[src/rtl/miniled_pkg.sv]
// Shared definitions for the MiniLED serial link (driver and capture side).
//   CH_NUM, DW, FRAME_BITS : frame geometry
//   SCAN_N                 : number of scan lines
//   state_t                : link FSM states
//   scan_decode()          : active-low one-hot scan decode
package miniled_pkg;

    localparam int CH_NUM     = 9;
    localparam int DW         = 8;
    localparam int FRAME_BITS = CH_NUM * DW;
    localparam int SCAN_N     = 4;

    typedef enum logic [1:0] {
        IDLE  = 2'd0,
        SHIFT = 2'd1,
        OVER  = 2'd2,
        LATCH = 2'd3
    } state_t;

    // Returns {valid, index}; valid only when exactly one scan line is low.
    function automatic logic [2:0] scan_decode(input logic [SCAN_N-1:0] s);
        logic [1:0] idx;
        int         n;
        idx = '0;
        n   = 0;
        for (int i = 0; i < SCAN_N; i++) begin
            if (!s[i]) begin
                n   = n + 1;
                idx = 2'(i);
            end
        end
        return {(n == 1), idx};
    endfunction

endpackage

[src/rtl/miniled_sdi_capture_if.sv]
// Pin-side and result-side signals of the SDI capture block.
//   master : drives the driver pins (I_*), observes results (O_*)
//   slave  : the capture block itself
interface miniled_sdi_capture_if
    import miniled_pkg::*;
#(
    parameter int CNT_W  = 8,
    parameter int GCNT_W = 16
);
    logic                  I_dclk;
    logic                  I_sdi;
    logic                  I_le;
    logic                  I_gclk;
    logic [SCAN_N-1:0]     I_scan;
    logic [FRAME_BITS-1:0] O_data;
    logic [1:0]            O_row;
    logic                  O_frame_vld;
    logic                  O_len_err;
    logic                  O_scan_err;
    logic [CNT_W-1:0]      O_bit_cnt;
    logic [GCNT_W-1:0]     O_gclk_cnt;

    modport master (
        output I_dclk, I_sdi, I_le, I_gclk, I_scan,
        input  O_data, O_row, O_frame_vld, O_len_err, O_scan_err, O_bit_cnt, O_gclk_cnt
    );

    modport slave (
        input  I_dclk, I_sdi, I_le, I_gclk, I_scan,
        output O_data, O_row, O_frame_vld, O_len_err, O_scan_err, O_bit_cnt, O_gclk_cnt
    );
endinterface

[src/rtl/miniled_sdi_capture_edge_sync.sv]
// 2-flop synchronizer with rising-edge detect.
//   i_sig  : asynchronous signals needing edge detection
//   i_aux  : asynchronous level-only signals, carried at the same depth
//   o_rise : one-cycle pulse per synchronized rising edge of i_sig
//   o_aux  : synchronized i_aux, aligned with the cycle o_rise fires
module edge_sync #(
    parameter int W     = 1,
    parameter int AUX_W = 1
) (
    input  logic             i_clk,
    input  logic             i_rst,
    input  logic [W-1:0]     i_sig,
    input  logic [AUX_W-1:0] i_aux,
    output logic [W-1:0]     o_rise,
    output logic [AUX_W-1:0] o_aux
);
    logic [W-1:0]     r_s1, r_s2, r_dly;
    logic [AUX_W-1:0] r_a1, r_a2;

    always_ff @(posedge i_clk or posedge i_rst) begin
        if (i_rst) begin
            r_s1  <= '0;
            r_s2  <= '0;
            r_dly <= '0;
            r_a1  <= '0;
            r_a2  <= '0;
        end else begin
            r_s1  <= i_sig;
            r_s2  <= r_s1;
            r_dly <= r_s2;
            r_a1  <= i_aux;
            r_a2  <= r_a1;
        end
    end

    assign o_rise = r_s2 & ~r_dly;
    assign o_aux  = r_a2;
endmodule

[src/rtl/miniled_sdi_capture.sv]
// Receiving front end of the MiniLED serial link: oversamples the driver
// pins, shifts SDI on DCLK rises and latches the frame on LE rises.
//   I_clk, I_rst : 50 MHz system clock, async active-high reset
//   bus          : pins in (dclk, sdi, le, gclk, scan), latched results out
module miniled_sdi_capture
    import miniled_pkg::*;
#(
    parameter int CNT_W  = 8,
    parameter int GCNT_W = 16
) (
    input  logic                   I_clk,
    input  logic                   I_rst,
    miniled_sdi_capture_if.slave   bus
);
    logic [2:0]        w_rise;
    logic [SCAN_N:0]   w_aux;
    logic              w_dclk_rise, w_le_rise, w_gclk_rise;
    logic              w_sdi;
    logic [SCAN_N-1:0] w_scan;
    logic [2:0]        w_scan_dec;

    state_t                r_state;
    logic [FRAME_BITS-1:0] r_shreg;
    logic [CNT_W-1:0]      r_bit_cnt;
    logic [GCNT_W-1:0]     r_gclk_cnt;
    logic [FRAME_BITS-1:0] r_data;
    logic [1:0]            r_row;
    logic                  r_frame_vld, r_len_err, r_scan_err;
    logic [CNT_W-1:0]      r_bit_cnt_out;
    logic [GCNT_W-1:0]     r_gclk_out;

    // sdi and scan ride alongside the edge-detected pins so the sampled
    // data bit lines up with the detected DCLK rise.
    edge_sync #(.W(3), .AUX_W(SCAN_N + 1)) u_sync (
        .i_clk  (I_clk),
        .i_rst  (I_rst),
        .i_sig  ({bus.I_gclk, bus.I_le, bus.I_dclk}),
        .i_aux  ({bus.I_scan, bus.I_sdi}),
        .o_rise (w_rise),
        .o_aux  (w_aux)
    );

    assign w_dclk_rise = w_rise[0];
    assign w_le_rise   = w_rise[1];
    assign w_gclk_rise = w_rise[2];
    assign w_sdi       = w_aux[0];
    assign w_scan      = w_aux[SCAN_N:1];
    assign w_scan_dec  = scan_decode(w_scan);

    always_ff @(posedge I_clk or posedge I_rst) begin
        if (I_rst) begin
            r_state       <= IDLE;
            r_shreg       <= '0;
            r_bit_cnt     <= '0;
            r_gclk_cnt    <= '0;
            r_data        <= '0;
            r_row         <= '0;
            r_frame_vld   <= 1'b0;
            r_len_err     <= 1'b0;
            r_scan_err    <= 1'b0;
            r_bit_cnt_out <= '0;
            r_gclk_out    <= '0;
        end else begin
            r_frame_vld <= 1'b0;
            r_len_err   <= 1'b0;
            r_scan_err  <= 1'b0;

            // A GCLK rise during LATCH belongs to the interval just starting.
            if (r_state == LATCH) begin
                r_gclk_out <= r_gclk_cnt;
                r_gclk_cnt <= w_gclk_rise ? GCNT_W'(1) : '0;
            end else if (w_gclk_rise && r_gclk_cnt != '1) begin
                r_gclk_cnt <= r_gclk_cnt + 1'b1;
            end

            if (r_state == LATCH) begin
                r_bit_cnt_out <= r_bit_cnt;
                if (r_bit_cnt == CNT_W'(FRAME_BITS)) begin
                    r_data      <= r_shreg;
                    r_frame_vld <= 1'b1;
                end else begin
                    r_len_err   <= 1'b1;
                end
                if (w_scan_dec[2])
                    r_row <= w_scan_dec[1:0];
                else
                    r_scan_err <= 1'b1;

                // A DCLK rise here starts the next frame rather than being lost.
                if (w_dclk_rise) begin
                    r_shreg   <= {{(FRAME_BITS-1){1'b0}}, w_sdi};
                    r_bit_cnt <= CNT_W'(1);
                    r_state   <= SHIFT;
                end else begin
                    r_shreg   <= '0;
                    r_bit_cnt <= '0;
                    r_state   <= IDLE;
                end
            end else begin
                // Shift in the same cycle as an LE rise so LATCH sees the bit.
                if (w_dclk_rise) begin
                    r_shreg <= {r_shreg[FRAME_BITS-2:0], w_sdi};
                    if (r_bit_cnt != '1)
                        r_bit_cnt <= r_bit_cnt + 1'b1;
                end
                if (w_le_rise) begin
                    r_state <= LATCH;
                end else if (w_dclk_rise) begin
                    if (r_bit_cnt >= CNT_W'(FRAME_BITS))
                        r_state <= OVER;
                    else if (r_state == IDLE)
                        r_state <= SHIFT;
                end
            end
        end
    end

    assign bus.O_data      = r_data;
    assign bus.O_row       = r_row;
    assign bus.O_frame_vld = r_frame_vld;
    assign bus.O_len_err   = r_len_err;
    assign bus.O_scan_err  = r_scan_err;
    assign bus.O_bit_cnt   = r_bit_cnt_out;
    assign bus.O_gclk_cnt  = r_gclk_out;
endmodule

[src/flat_wrapper.sv]
// flat-port wrapper written by rule: the top's interface ports become plain ports
module miniled_sdi_capture_flat import miniled_pkg::*;
#(
    parameter int CNT_W  = 8,
    parameter int GCNT_W = 16
)
  (I_clk, I_rst, bus_I_dclk, bus_I_sdi, bus_I_le, bus_I_gclk, bus_I_scan, bus_O_data, bus_O_row, bus_O_frame_vld, bus_O_len_err, bus_O_scan_err, bus_O_bit_cnt, bus_O_gclk_cnt);
  miniled_sdi_capture_if #(.CNT_W(CNT_W), .GCNT_W(GCNT_W)) bus_i ();
  input  logic I_clk;
  input  logic I_rst;
  input wire logic [$bits(bus_i.I_dclk)-1:0] bus_I_dclk;
  input wire logic [$bits(bus_i.I_sdi)-1:0] bus_I_sdi;
  input wire logic [$bits(bus_i.I_le)-1:0] bus_I_le;
  input wire logic [$bits(bus_i.I_gclk)-1:0] bus_I_gclk;
  input wire logic [$bits(bus_i.I_scan)-1:0] bus_I_scan;
  output wire logic [$bits(bus_i.O_data)-1:0] bus_O_data;
  output wire logic [$bits(bus_i.O_row)-1:0] bus_O_row;
  output wire logic [$bits(bus_i.O_frame_vld)-1:0] bus_O_frame_vld;
  output wire logic [$bits(bus_i.O_len_err)-1:0] bus_O_len_err;
  output wire logic [$bits(bus_i.O_scan_err)-1:0] bus_O_scan_err;
  output wire logic [$bits(bus_i.O_bit_cnt)-1:0] bus_O_bit_cnt;
  output wire logic [$bits(bus_i.O_gclk_cnt)-1:0] bus_O_gclk_cnt;
  assign bus_i.I_dclk = bus_I_dclk;
  assign bus_i.I_sdi = bus_I_sdi;
  assign bus_i.I_le = bus_I_le;
  assign bus_i.I_gclk = bus_I_gclk;
  assign bus_i.I_scan = bus_I_scan;
  assign bus_O_data = bus_i.O_data;
  assign bus_O_row = bus_i.O_row;
  assign bus_O_frame_vld = bus_i.O_frame_vld;
  assign bus_O_len_err = bus_i.O_len_err;
  assign bus_O_scan_err = bus_i.O_scan_err;
  assign bus_O_bit_cnt = bus_i.O_bit_cnt;
  assign bus_O_gclk_cnt = bus_i.O_gclk_cnt;
  miniled_sdi_capture #(.CNT_W(CNT_W), .GCNT_W(GCNT_W)) u_core (.I_clk(I_clk), .I_rst(I_rst), .bus(bus_i));
endmodule
[config.mk]
export PLATFORM = ihp-sg13g2
export DESIGN_NAME = miniled_sdi_capture_flat
export DESIGN_NICKNAME = d
export VERILOG_FILES = /design/src/rtl/miniled_pkg.sv /design/src/rtl/miniled_sdi_capture_if.sv /design/src/rtl/miniled_sdi_capture_edge_sync.sv /design/src/rtl/miniled_sdi_capture.sv /design/src/flat_wrapper.sv
export SDC_FILE = /design/constraint.sdc
export NUM_CORES = 1
export LEC_CHECK = 0
export BUFFER_PORTS_ARGS = -buffer_cell sg13g2_buf_4
export CELL_PAD_IN_SITES_DETAIL_PLACEMENT = 1
export CELL_PAD_IN_SITES_GLOBAL_PLACEMENT = 2
export CORE_UTILIZATION = 41
export CTS_CLUSTER_DIAMETER = 150
export DETAILED_ROUTE_END_ITERATION = 8
export GPL_TIMING_DRIVEN = 0
export PLACE_DENSITY = 0.9
export SLEW_MARGIN = 20
export SYNTH_ARGS = -nofsm -noshare
export SYNTH_HDL_FRONTEND = slang
export SYNTH_SLANG_ARGS = --single-unit
[constraint.sdc]
create_clock -name I_clk -period 5.56 [get_ports I_clk]
set_input_delay 1.112 -clock I_clk [delete_from_list [all_inputs] [get_ports I_clk]]
set_output_delay 1.112 -clock I_clk [all_outputs]
set_load 0.1 [all_outputs]
Word-level counts from Yosys, hierarchy flattened:

Index checks and enable logic that the tools add are counted.

* flip-flop bits (word level): 218
* bits of input ports: 10
* logic and storage cells: 69

* add/subtract/negate cells: 5
* order comparisons: 1
* equality and inequality tests: 5
* mux-type cells: 29
* bitwise logic cells: 2
* reduce and logical (&&, ||, !) cells: 11

Operator list (number)
* $mux W72: 2
* $mux W32: 3
* $add A32 B2 Y32 const B: 2
* $eq A32 B2 Y1 const B: 1
* $mux W16: 2
* $mux W8: 3
* $add A16 B1 Y16 const B: 1
* $ne A16 B16 Y1 const B: 1
* $mux W2: 7
* $mux W1: 12
* $add A8 B1 Y8 const B: 1
* $eq A8 B7 Y1 const B: 1
* $ge A8 B7 Y1 const B: 1
* $ne A8 B8 Y1 const B: 1
* $reduce_and A2 Y1: 4
* $reduce_bool A2 Y1: 3
* $reduce_bool A4 Y1: 1
* $and A3 B3 Y3: 1
* $not A3 Y3: 1
* $reduce_bool A3 Y1: 1
* $add A1 B1 Y2 const B: 1
* $eq A2 B2 Y1 const B: 1
* $logic_not A2 Y1: 1
* $logic_and A1 B1 Y1: 1

Longest topological paths before layout:

Gate-level depths: netlist of run 1.

* depth after elaboration: 10
* mapped depth: 7
* gate-level depth less buffers: 4

By module:

Synthesis of run 1 repeated with hierarchy kept, for this count alone.

* cells, all modules: 735
* area total of the unflattened synthesis: 16153.6 sq um

Modules (own cells, without submodules)
* miniled_sdi_capture: times used 1, cells an instance 712, area each 15179.3 sq um, sequential area each 9748.8 sq um
* edge_sync: times used 1, cells an instance 23, area each 974.3 sq um, sequential area each 930.8 sq um

Worst setup path before layout of run 1:

No wires, ideal clock.

* path kind: register to output
* start point: reg u_core.r_row[0], in the netlist u_core.bus.O_row[0]
* end point: out bus_O_row[0]
* arrival: 0.450 ns
* data required time: 4.448 ns
* path slack: 3.998 ns
* stages on the path, launching flop included: 1
* path through: dfrbpq_1

RTL lines
* start: declaration: RTL line miniled_sdi_capture.sv:27 `logic [1:0] r_row;`
* start signal: assignment: RTL line miniled_sdi_capture.sv:85 `r_row <= w_scan_dec[1:0];`
* end: declaration: RTL line flat_wrapper.sv:17 `output wire logic [$bits(bus_i.O_row)-1:0] bus_O_row;`

No word-level cell between the ends.

==> results of run 1 <==
==> metrics by stage <==
step	TNS, ns	util [%]	worst slack, ns	cell area (um^2)
after floorplan	0	-	0.5492	16070
after global placement	-178.90	45.56	-0.9286	17670
after detailed placement	0	47.01	3.078	18230
after CTS	0	50.70	3.366	19660
after global routing	0	50.70	3.292	19660
final	0	50.70	3.433	19660
==> flip-flops by register name, indices dropped and copies added, names as in the netlist <==
register / count
u_core.bus.O_frame_vld: 1
u_core.bus.O_row: 2
u_core.bus.O_data: 72
u_core.bus.O_gclk_cnt: 16
u_core.r_shreg: 72
u_core.u_sync.r_dly: 3
u_core.r_gclk_cnt: 16
u_core.u_sync.o_aux: 5
u_core.bus.O_len_err: 1
u_core.u_sync.r_s2: 3
u_core.u_sync.r_a1: 5
u_core.r_bit_cnt: 8
u_core.bus.O_bit_cnt: 8
u_core.r_state: 2
u_core.bus.O_scan_err: 1
u_core.u_sync.r_s1: 3
==> synthesized netlist by cell type (all sizes together) (2+ instances only) <==
cell type  count  share of area, %
nor3          12              0.72
buf           55               2.6
and4           6              0.54
or2            4              0.23
a21oi         96               5.4
and3           4              0.32
o21ai         25               1.4
nor2b          4              0.23
nor4           4              0.34
inv           16              0.54
or4            3              0.28
nor2          14              0.63
or3            4              0.33
dfrbpq       218                66
nand3          6              0.34
mux2          89                10
and2          10              0.56
a221oi         5              0.45
nand2b         2              0.11
nand3b         4              0.32
nand2        163               7.4
nand4          8              0.54
==> cells by family after synthesis <==
logic type      after synthesis  synth area share [%]
buf+inv                      71                 3.127
flops                       218                 66.45
compound gates              128                 7.428
mux                          89                 10.06
simple gates                248                 12.85
xor+xnor                      1               0.09031
==> report_power, final <==
group	switching (mW)	internal [mW]
clock network	0.444	0.819
logic	0.318	0.126
registers	0.0280	2.21
total	0.790	3.15
==> routing by layer <==
layer	vias up	part of all wire (%)	global-route usage (%)
Metal5	-	0	0
Metal4	0	1.5	0.09641
Metal2	2831	54	18.43
Metal3	37	45	12.11
Metal1	3196	-	-
==> layout make-up <==
class	count	area (um^2)	area share, %
clock buffers	34	1433	7.291
inverters	16	87.09	0.4430
repair buffers	187	2156	10.96
multi-input cells	466	4890	24.87
flip-flops and latches	218	10680	54.32
plain buffers	55	415.5	2.113
==> worst max-delay path, stage by stage <==
cell and delay (ns):
buf_4 0.06, inv_1 0.11, buf_1 0.22, buf_1 0.26, buf_1 0.23, buf_1 0.26
==> worst min path at each step <==
stage,from,end,slack [ns]
after global routing,u_core.u_sync.r_a1[0],u_core.u_sync.o_aux[0],0.19
final,u_core.u_sync.r_s1[0],u_core.u_sync.r_s2[0],0.19
after floorplan,u_core.u_sync.r_a1[0],u_core.u_sync.o_aux[0],0.18
after global placement,u_core.u_sync.r_a1[4],u_core.u_sync.o_aux[4],0.18
after CTS,u_core.u_sync.r_a1[0],u_core.u_sync.o_aux[0],0.19
after detailed placement,u_core.u_sync.r_s1[0],u_core.u_sync.r_s2[0],0.18
==> key figures, run 1 <==
Outcome
  • Status: complete, no violations

Power
  • Design Power: 3.946 mW
  • Maximum VDD drop: roughly 0.0045 V
  • Cell leakage power: about 1200 nW
  • PD cells: roughly 200 mW/mm^2

STA
  • Maximum clock rate: between 0.4 and 0.5 GHz
  • Setup violations, final: 0
  • Final Max Tran Viols: 0
  • RSZ-0062 raised after global routing: false
  • Setup Skew: ~0.010 ns
  • Hold WS: roughly 0.19 ns
  • Final hold viol count: 0
  • Final min period: about 2.1 ns
  • Max-fanout violation count: 0
  • Fin crit share: a little under two fifths
  • Relative slew slack: 85.48%
  • Slew at the pin closest to its max-slew limit: approximately 0.36 ns

GRT
  • Largest net degree at the start of global routing: 9
  • Initial antenna violation count: 0
  • First-pass GRT wire length: approximately 48000 um
  • Vias in the first global route: roughly 6600
  • Overflow after GRT: 0
  • All-Layer GR Usage: 7.498%

Floorplan
  • Initial Util: between 40% and 50%
  • Die height: 233.0 um
  • Io pins: between 100 and 150
  • Taps Inserted: 0
  • Core area: approximately 0.039 mm^2
  • Die ar.: roughly 0.054 mm^2
  • DIE WIDTH: around 230 um
  • Row count: 52

Placement
  • Post-DP HPWL: around 23000 um
  • Port-buffer cells: 110
  • RePlAce Congestion: ~0.48
  • Placed Instances: 942

Detailed routing
  • Initial drt markers: 262
  • Final ANT Viol Nets: 0
  • Metal2 Wirelength: roughly 16000 um
  • Via count: 6064
  • Avg WL per Cell: 31.39 um
  • Drt pass-1 iters: 4
  • DRC: 0
  • Vias per cell: approximately 6.2
  • Metal4 routed WL: approximately 460 um
  • Routed WL: 30640 um
  • Metal3 WL post-DR: 13740 um

Clock tree
  • Reg clk slew, reported paths: roughly 0.030 ns
  • Clk sinks: between 200 and 250
  • Clock root buffer master: buf_8
  • # hold bufs at CTS: 0
  • Post-CTS Setup Inserts: 0
  • Latest clock arrival within the worst-skew pair: 0.30 ns
  • CTS resizes: 0
  • H-tree Lvls: 2
  • CTS tree: done
  • Cts bufs inserted: 33
  • Max clock buf depth: 3

Logic synthesis
  • Syn Nets: 765
  • Main synth FF type: dfrbpq_1
  • Synth Cell Area: between 0.015 and 0.02 mm^2
  • #FFs+latches synth: 218
  • Yosys warning count: 1
  • Synth cell types: 31
  • Register area share after synthesis: 66.45%
  • Synth Area per Inst: 21.29 um^2
  • Cells after Synth: 755

Worst setup path
  • CP Launch Type: input pin
  • Reg2reg path depth: 9
  • CP max FO: 8
  • Critical Path AT: around 2.2 ns
  • Crit path kind: input pin to async pin
  • Worst Setup End Kind: async pin
  • Worst reg2reg path endpoint: u_core.bus.O_data[36]
  • Worst Path Required: around 5.7 ns
  • Flop-to-flop setup slack: about 3.8 ns
  • R2r startpoint: u_core.r_bit_cnt[6]
  • Setup crit start: I_rst
  • CP endpoint: u_core.r_shreg[44]

Layout
  • Diode count: 0
  • Layout cell share with drive strength beyond 1: 16.19%
  • Synth-to-Final Area Change: 22.33%
  • Most common cell after layout, fill and taps aside: dfrbpq_1
  • Non-filler instance count after layout: between 900 and 1000
  • Fill cells: approximately 2400
  • Most frequent cells in the layout: 218 x dfrbpq_1, 163 x nand2_1, 123 x buf_1, 110 x buf_4, 96 x a21oi_1
  • Layout net count: between 900 and 1000

Min path
  • Worst hold path class: register to register
  • Hold Crit Depth: 0

Run
  • Max Cap Viol: 0
No activity file was read; power rests on OpenSTA's default activity.
==> run 2: changes to the inputs <==
ABC_AREA = 1   (was default)
CORE_UTILIZATION = 39   (was 41)
PLACE_DENSITY = 0.89   (was 0.9)
clock period = 2 ns   (was 5.56 ns; I/O delays follow)
==> run 2 against run 1 <==
Net effect:
- cell area is 0.13% higher
- highest routed layer unchanged
- largest cell class unchanged
- combinational power rose to 3.1 times the previous value
- critical path depth grew 8
- largest power group unchanged
- sequential share of layout area shrank 0.052 points
==> key figures, run 2 <==
Floorplan
  • Die height: around 240 um
  • Row count: 53
  • Initial Util: about two fifths
  • Io pins: between 100 and 150
  • Taps Inserted: 0
  • DIE WIDTH: roughly 240 um
  • Core area: roughly 0.040 mm^2
  • Die ar.: approximately 0.056 mm^2

Layout
  • Layout cell share with drive strength beyond 1: roughly 15%
  • Most common cell after layout, fill and taps aside: dfrbpq_1
  • Layout net count: between 1000 and 1500
  • Most frequent cells in the layout: 216 x dfrbpq_1, 175 x o21ai_1, 140 x buf_1, 130 x nand2_1, 113 x buf_4
  • Synth-to-Final Area Change: 24.00%
  • Diode count: 0
  • Final core utilization: 48.86%

Outcome
  • Status: complete, no violations

Clock tree
  • Latest clock arrival within the worst-skew pair: 0.30 ns
  • CTS tree: done
  • Reg clk slew, reported paths: around 0.030 ns
  • H-tree Lvls: 2
  • Clock root buffer master: buf_8
  • # hold bufs at CTS: 0
  • Max clock buf depth: 3
  • Cts bufs inserted: 33
  • Clk sinks: 218

Placement
  • RePlAce Congestion: approximately 0.47
  • Port-buffer cells: 110
  • Place WS: -0.2652 ns
  • Post-DP HPWL: about 25000 um

Detailed routing
  • Final ANT Viol Nets: 0
  • Avg WL per Cell: between 20 and 30 um
  • Routed WL: 32970 um
  • Drt pass-1 iters: 4
  • Vias per cell: slightly above 6
  • DRC: 0
  • Initial drt markers: around 260
  • Via count: roughly 6700

Min path
  • Worst hold path class: input pin to register

STA
  • Hold WS: approximately 0.19 ns
  • Relative slew slack: a little under nine tenths
  • Slew at the pin closest to its max-slew limit: roughly 0.35 ns
  • Setup violations, final: 0
  • Final hold viol count: 0
  • Setup Skew: around 0.0056 ns
  • Fin crit share: a little over nine tenths
  • Final min period: between 1.5 and 2 ns
  • Max-fanout violation count: 0
  • Final Max Tran Viols: 0
  • Setup slack after layout: 0.1078 ns
  • Maximum clock rate: roughly 0.53 GHz

Logic synthesis
  • Syn Nets: 864
  • Synth Area per Inst: around 19 um^2
  • Main synth FF type: dfrbpq_1
  • Cells after Synth: approximately 850
  • Synth Cell Area: about 0.016 mm^2
  • Top-area cell type share of the netlist area: between 60% and 70%
  • Most frequent cell after synthesis: dfrbpq_1
  • #FFs+latches synth: 218
  • Top post-synthesis cells by area: dfrbpq_1 67%, o21ai_1 10%, nand2_1 5.9%
  • Register area share after synthesis: between 60% and 70%
  • Synth cell types: 23
  • Yosys warning count: 1
  • Synth cell count leaders: 218 x dfrbpq_1, 175 x o21ai_1, 130 x nand2_1
  • Area leader, netlist: dfrbpq_1

Worst setup path
  • Crit path kind: register to register
  • CP max FO: 8
  • Critical Path AT: between 2 and 2.5 ns
  • CP Launch Type: register
  • Worst Setup End Kind: register
  • Worst Path Required: around 2.2 ns
  • Flop-to-flop setup slack: ~0.11 ns

GRT
  • Vias in the first global route: 7466
  • First-pass GRT wire length: between 50000 and 60000 um
  • Largest net degree at the start of global routing: 9
  • GR Metal2 Demand/Resource: a little under a fifth
  • Metal4 Track Usage GR: less than 1%
  • Overflow after GRT: 0
  • GRT busiest layer: Metal2
  • All-Layer GR Usage: under 10%
  • Metal3 Use GR: between 10% and 20%
  • Initial antenna violation count: 0

Power
  • Maximum VDD drop: around 0.0050 V
  • PD cells: roughly 570 mW/mm^2
  • Design Power: about 11 mW
  • Cell leakage power: ~1300 nW

Run
  • Max Cap Viol: 0
## run 2: layout make-up
cell class                 instances  area, um^2
timing repair buffer             211        2355
sequential                       218       10680
buffer                            53       415.5
multi-input combinational        476        4209
fill                            2610       20610
clock buffer                      34        1433
inverter                         107       589.7
## run 2: cells by family (layout without fill, tap and decap cells)
logic type                Yosys count  after routing  synth area share (%)
and+or+nand+nor                   275            275                 14.34
DFF                               218            218                 67.27
AOI/OAI and AO/OA                 188            188                 10.78
buffers and inverters             160            405                 6.286
xor gates and xnor gates            7              7                0.6400
muxes                               6              6                0.6857
## run 2: final timing paths
kind | start | endpoint | cells past startpoint
setup / recovery | u_core.r_gclk_cnt[0] | u_core.r_gclk_cnt[5] | 14
hold reg to reg | u_core.u_sync.r_a1[4] | u_core.u_sync.o_aux[4] | 0
setup reg to reg | u_core.r_gclk_cnt[0] | u_core.r_gclk_cnt[5] | 14
max in group asynchronous | I_rst | u_core.bus.O_data[21] | 7
hold / removal | bus_I_dclk | u_core.u_sync.r_s1[0] | 1
min in group asynchronous | I_rst | u_core.bus.O_gclk_cnt[4] | 4
## run 2: report_power, final
part           internal [mW]  total (mW)  switching, mW
Combinational          0.370        1.40           1.03
Clock                   2.28        3.52           1.24
Sequential              6.21        6.31          0.104
## run 2: per-stage QoR
step                      cells  cell area, um^2  setup TNS (ns)
after global routing       1099            19690       -0.003228
after floorplan             854            15880               0
final                      1099            19690               0
after CTS                  1090            19600               0
after detailed placement   1051            18110          -7.072
after global placement      964            17480          -8.895
## run 2: critical path, stage by stage, from the launching register on
cell and delay (ns):
dfrbpq_2 0.22, nand2_2 0.08, nor3_2 0.13, nand4_1 0.17
nor3_2 0.14, nand4_1 0.11, buf_2 0.12, nor3_2 0.13
nand3_1 0.13, buf_4 0.11, nand2_2 0.08, buf_8 0.10
buf_4 0.11, nand3_1 0.09, nand2_1 0.04
## run 2: layer usage
metal   share of wire (%)  wire length [um]
Metal2                 54             17830
Metal3                 45             14920
Metal4               0.65               214
Metal5                  0                 0
## run 2: timing repair
item	4_1_cts	5_1_grt
setup buffers	5	9
resized for setup	4	9
pin swaps	3	7
setup endpoints to repair	54	50
==> run 3: changes to the inputs <==
RECOVER_POWER = 25   (was default)
==> run 3 against run 2 <==
Net effect:
- clock skew is 0.0017 ns lower
- die area unchanged
- sequential power hardly changed
- maximum frequency increased by 0.78%
- first-iteration DRC count decreased by 5.1%
- count of clock-buffer cells in the layout unchanged
- wire length grew 0.14%
- hold slack better by 0.0038 ns
- worst setup slack improved by 0.015 ns
- cell area shrank 1.8%
- global-route usage stayed put
- clock power hardly changed
- largest cell class unchanged
==> key figures, run 3 (synthesis results as in run 2) <==
STA
  • Final min period: between 1.5 and 2 ns
  • Setup violations, final: 0
  • Final hold viol count: 0
  • Max-fanout violation count: 0
  • Setup slack after layout: 0.1225 ns
  • Fin crit share: between 90% and 100%
  • Final Max Tran Viols: 0
  • Slew at the pin closest to its max-slew limit: around 0.47 ns
  • Maximum clock rate: between 0.5 and 0.6 GHz
  • Setup Skew: between 0.003 and 0.004 ns
  • Relative slew slack: 81.25%
  • Hold WS: 0.1908 ns

Floorplan
  • Core area: around 0.040 mm^2
  • Die ar.: around 0.056 mm^2
  • Taps Inserted: 0
  • DIE WIDTH: 236.8 um
  • Row count: between 50 and 60
  • Die height: between 200 and 250 um
  • Initial Util: between 30% and 40%
  • Io pins: 111

GRT
  • All-Layer GR Usage: ~7.8%
  • Vias in the first global route: 7466
  • Overflow after GRT: 0
  • Largest net degree at the start of global routing: 9
  • Initial antenna violation count: 0
  • First-pass GRT wire length: a little over 50000 um

Worst setup path
  • CP Launch Type: register
  • Worst Path Required: approximately 2.2 ns
  • Critical-path cell list: nand2_2 > nor3_2 > nand4_1 > nor3_2 > nand4_1 > buf_2 > nor3_2 > nand3_1 > buf_4 > nand2_2 > buf_8 > buf_4 > nand3_1 > nand2_1
  • Most common cell on crit path: nor3_2
  • Critical Path AT: 2.06 ns
  • Worst Setup End Kind: register
  • Crit path kind: register to register
  • CP max FO: 8
  • R2r startpoint: u_core.r_gclk_cnt[0]
  • Slowest CP cell: dfrbpq_2
  • Worst reg2reg path endpoint: u_core.r_gclk_cnt[5]
  • CP max stage delay: ~0.22 ns
  • Flop-to-flop setup slack: 0.12 ns
  • Reg2reg path depth: 14

Layout
  • Synth-to-Final Area Change: 21.79%
  • Layout cell share with drive strength beyond 1: about 10%
  • Fill cells: roughly 2600
  • Non-filler instance count after layout: approximately 1100
  • Diode count: 0
  • Design area: between 0.015 and 0.02 mm^2
  • Most frequent cells in the layout: 216 x dfrbpq_1, 189 x buf_1, 175 x o21ai_1, 130 x nand2_1, 105 x inv_1
  • Layout net count: between 1000 and 1500
  • Most common cell after layout, fill and taps aside: dfrbpq_1
  • Final core utilization: between 40 and 50%

Power
  • PD cells: just under 600 mW/mm^2
  • Maximum VDD drop: ~0.005 V
  • Cell leakage power: around 1300 nW

Detailed routing
  • Final ANT Viol Nets: 0
  • Drt pass-1 iters: 4
  • Via count: about 6700
  • Avg WL per Cell: roughly 30 um
  • Vias per cell: ~6.1
  • Initial drt markers: approximately 240
  • Routed WL: around 33000 um
  • DRC: 0

Placement
  • Port-buffer cells: 110
  • RePlAce Congestion: roughly 0.47
  • Cell Area, Placed: ~0.018 mm^2
  • Placed Instances: approximately 1100
  • Post-DP HPWL: 24750 um
  • Place WS: -0.2652 ns

Clock tree
  • Clock root buffer master: buf_8
  • Latest clock arrival within the worst-skew pair: roughly 0.3 ns
  • # hold bufs at CTS: 0
  • Clk sinks: between 200 and 250
  • Reg clk slew, reported paths: approximately 0.030 ns
  • Cts bufs inserted: 33
  • CTS tree: done
  • Max clock buf depth: 3
  • H-tree Lvls: 2

Min path
  • Worst hold path class: register to register
  • Worst hold path startpoint: u_core.u_sync.r_a1[4]
  • WHS Endpoint: u_core.u_sync.o_aux[4]
  • Hold Crit Depth: 0

Outcome
  • Status: complete, no violations

Run
  • Max Cap Viol: 0
-- run 3: cell types whose count changed in the layout (fill, tap and decap cells not counted), sizes merged --
cell / delta
buf: -8
dlygate4sd2: +8
-- run 3: what timing repair did --
item                       4_1_cts  5_1_grt
pin swaps                        3        7
setup endpoints to repair       54       50
setup buffers                    5        9
gates resized for setup          4        9
-- run 3: worst max path at each step --
stage,cells after the start,start,end
2_1_floorplan,12,u_core.r_gclk_cnt[0],u_core.r_gclk_cnt[1]
3_3_place_gp,2,I_rst,u_core.bus.O_data[60]
3_5_place_dp,13,u_core.r_gclk_cnt[0],u_core.r_gclk_cnt[13]
4_1_cts,14,u_core.r_gclk_cnt[0],u_core.r_gclk_cnt[1]
5_1_grt,14,u_core.r_gclk_cnt[0],u_core.r_gclk_cnt[1]
6_report,14,u_core.r_gclk_cnt[0],u_core.r_gclk_cnt[5]
-- run 3: area by class of cell --
class,instances,area [um^2],share of cell area (%)
clock buffer,34,1433,7.413
buffer,53,413.7,2.139
inverter,107,589.7,3.050
multi-input combinational,476,4209,21.77
sequential,218,10680,55.25
timing repair buffer,211,2007,10.38
-- run 3: layer usage --
metal | wire (um) | vias up | global-route usage (%)
Metal1 | - | 3479 | -
Metal4 | 303 | 0 | 0.1162
Metal2 | 17740 | 3191 | 18.98
Metal5 | 0 | - | 0
Metal3 | 14970 | 33 | 12.78
-- run 3: stage by stage --
stage / power, mW / TNS [ns]
CTS: 11.28 / 0
global placement: 7.630 / -8.895
detailed placement: 7.762 / -7.072
floorplan: 7.224 / 0
finish: 11.20 / 0
global route: 11.55 / -0.003228
-- run 3: power by group --
group	total, mW	switching [mW]	internal (mW)
Sequential	6.31	0.102	6.21
Clock	3.52	1.24	2.28
Combinational	1.37	1.03	0.338
Total	11.2	2.37	8.82
-- run 3: critical path, delay by kind of cell, from the launching register on --
| kind | cells | cell delay [ns] |
|---|---|---|
| buf+inv | 4 | 0.44 |
| flops | 1 | 0.22 |
| simple gates | 10 | 1.10 |
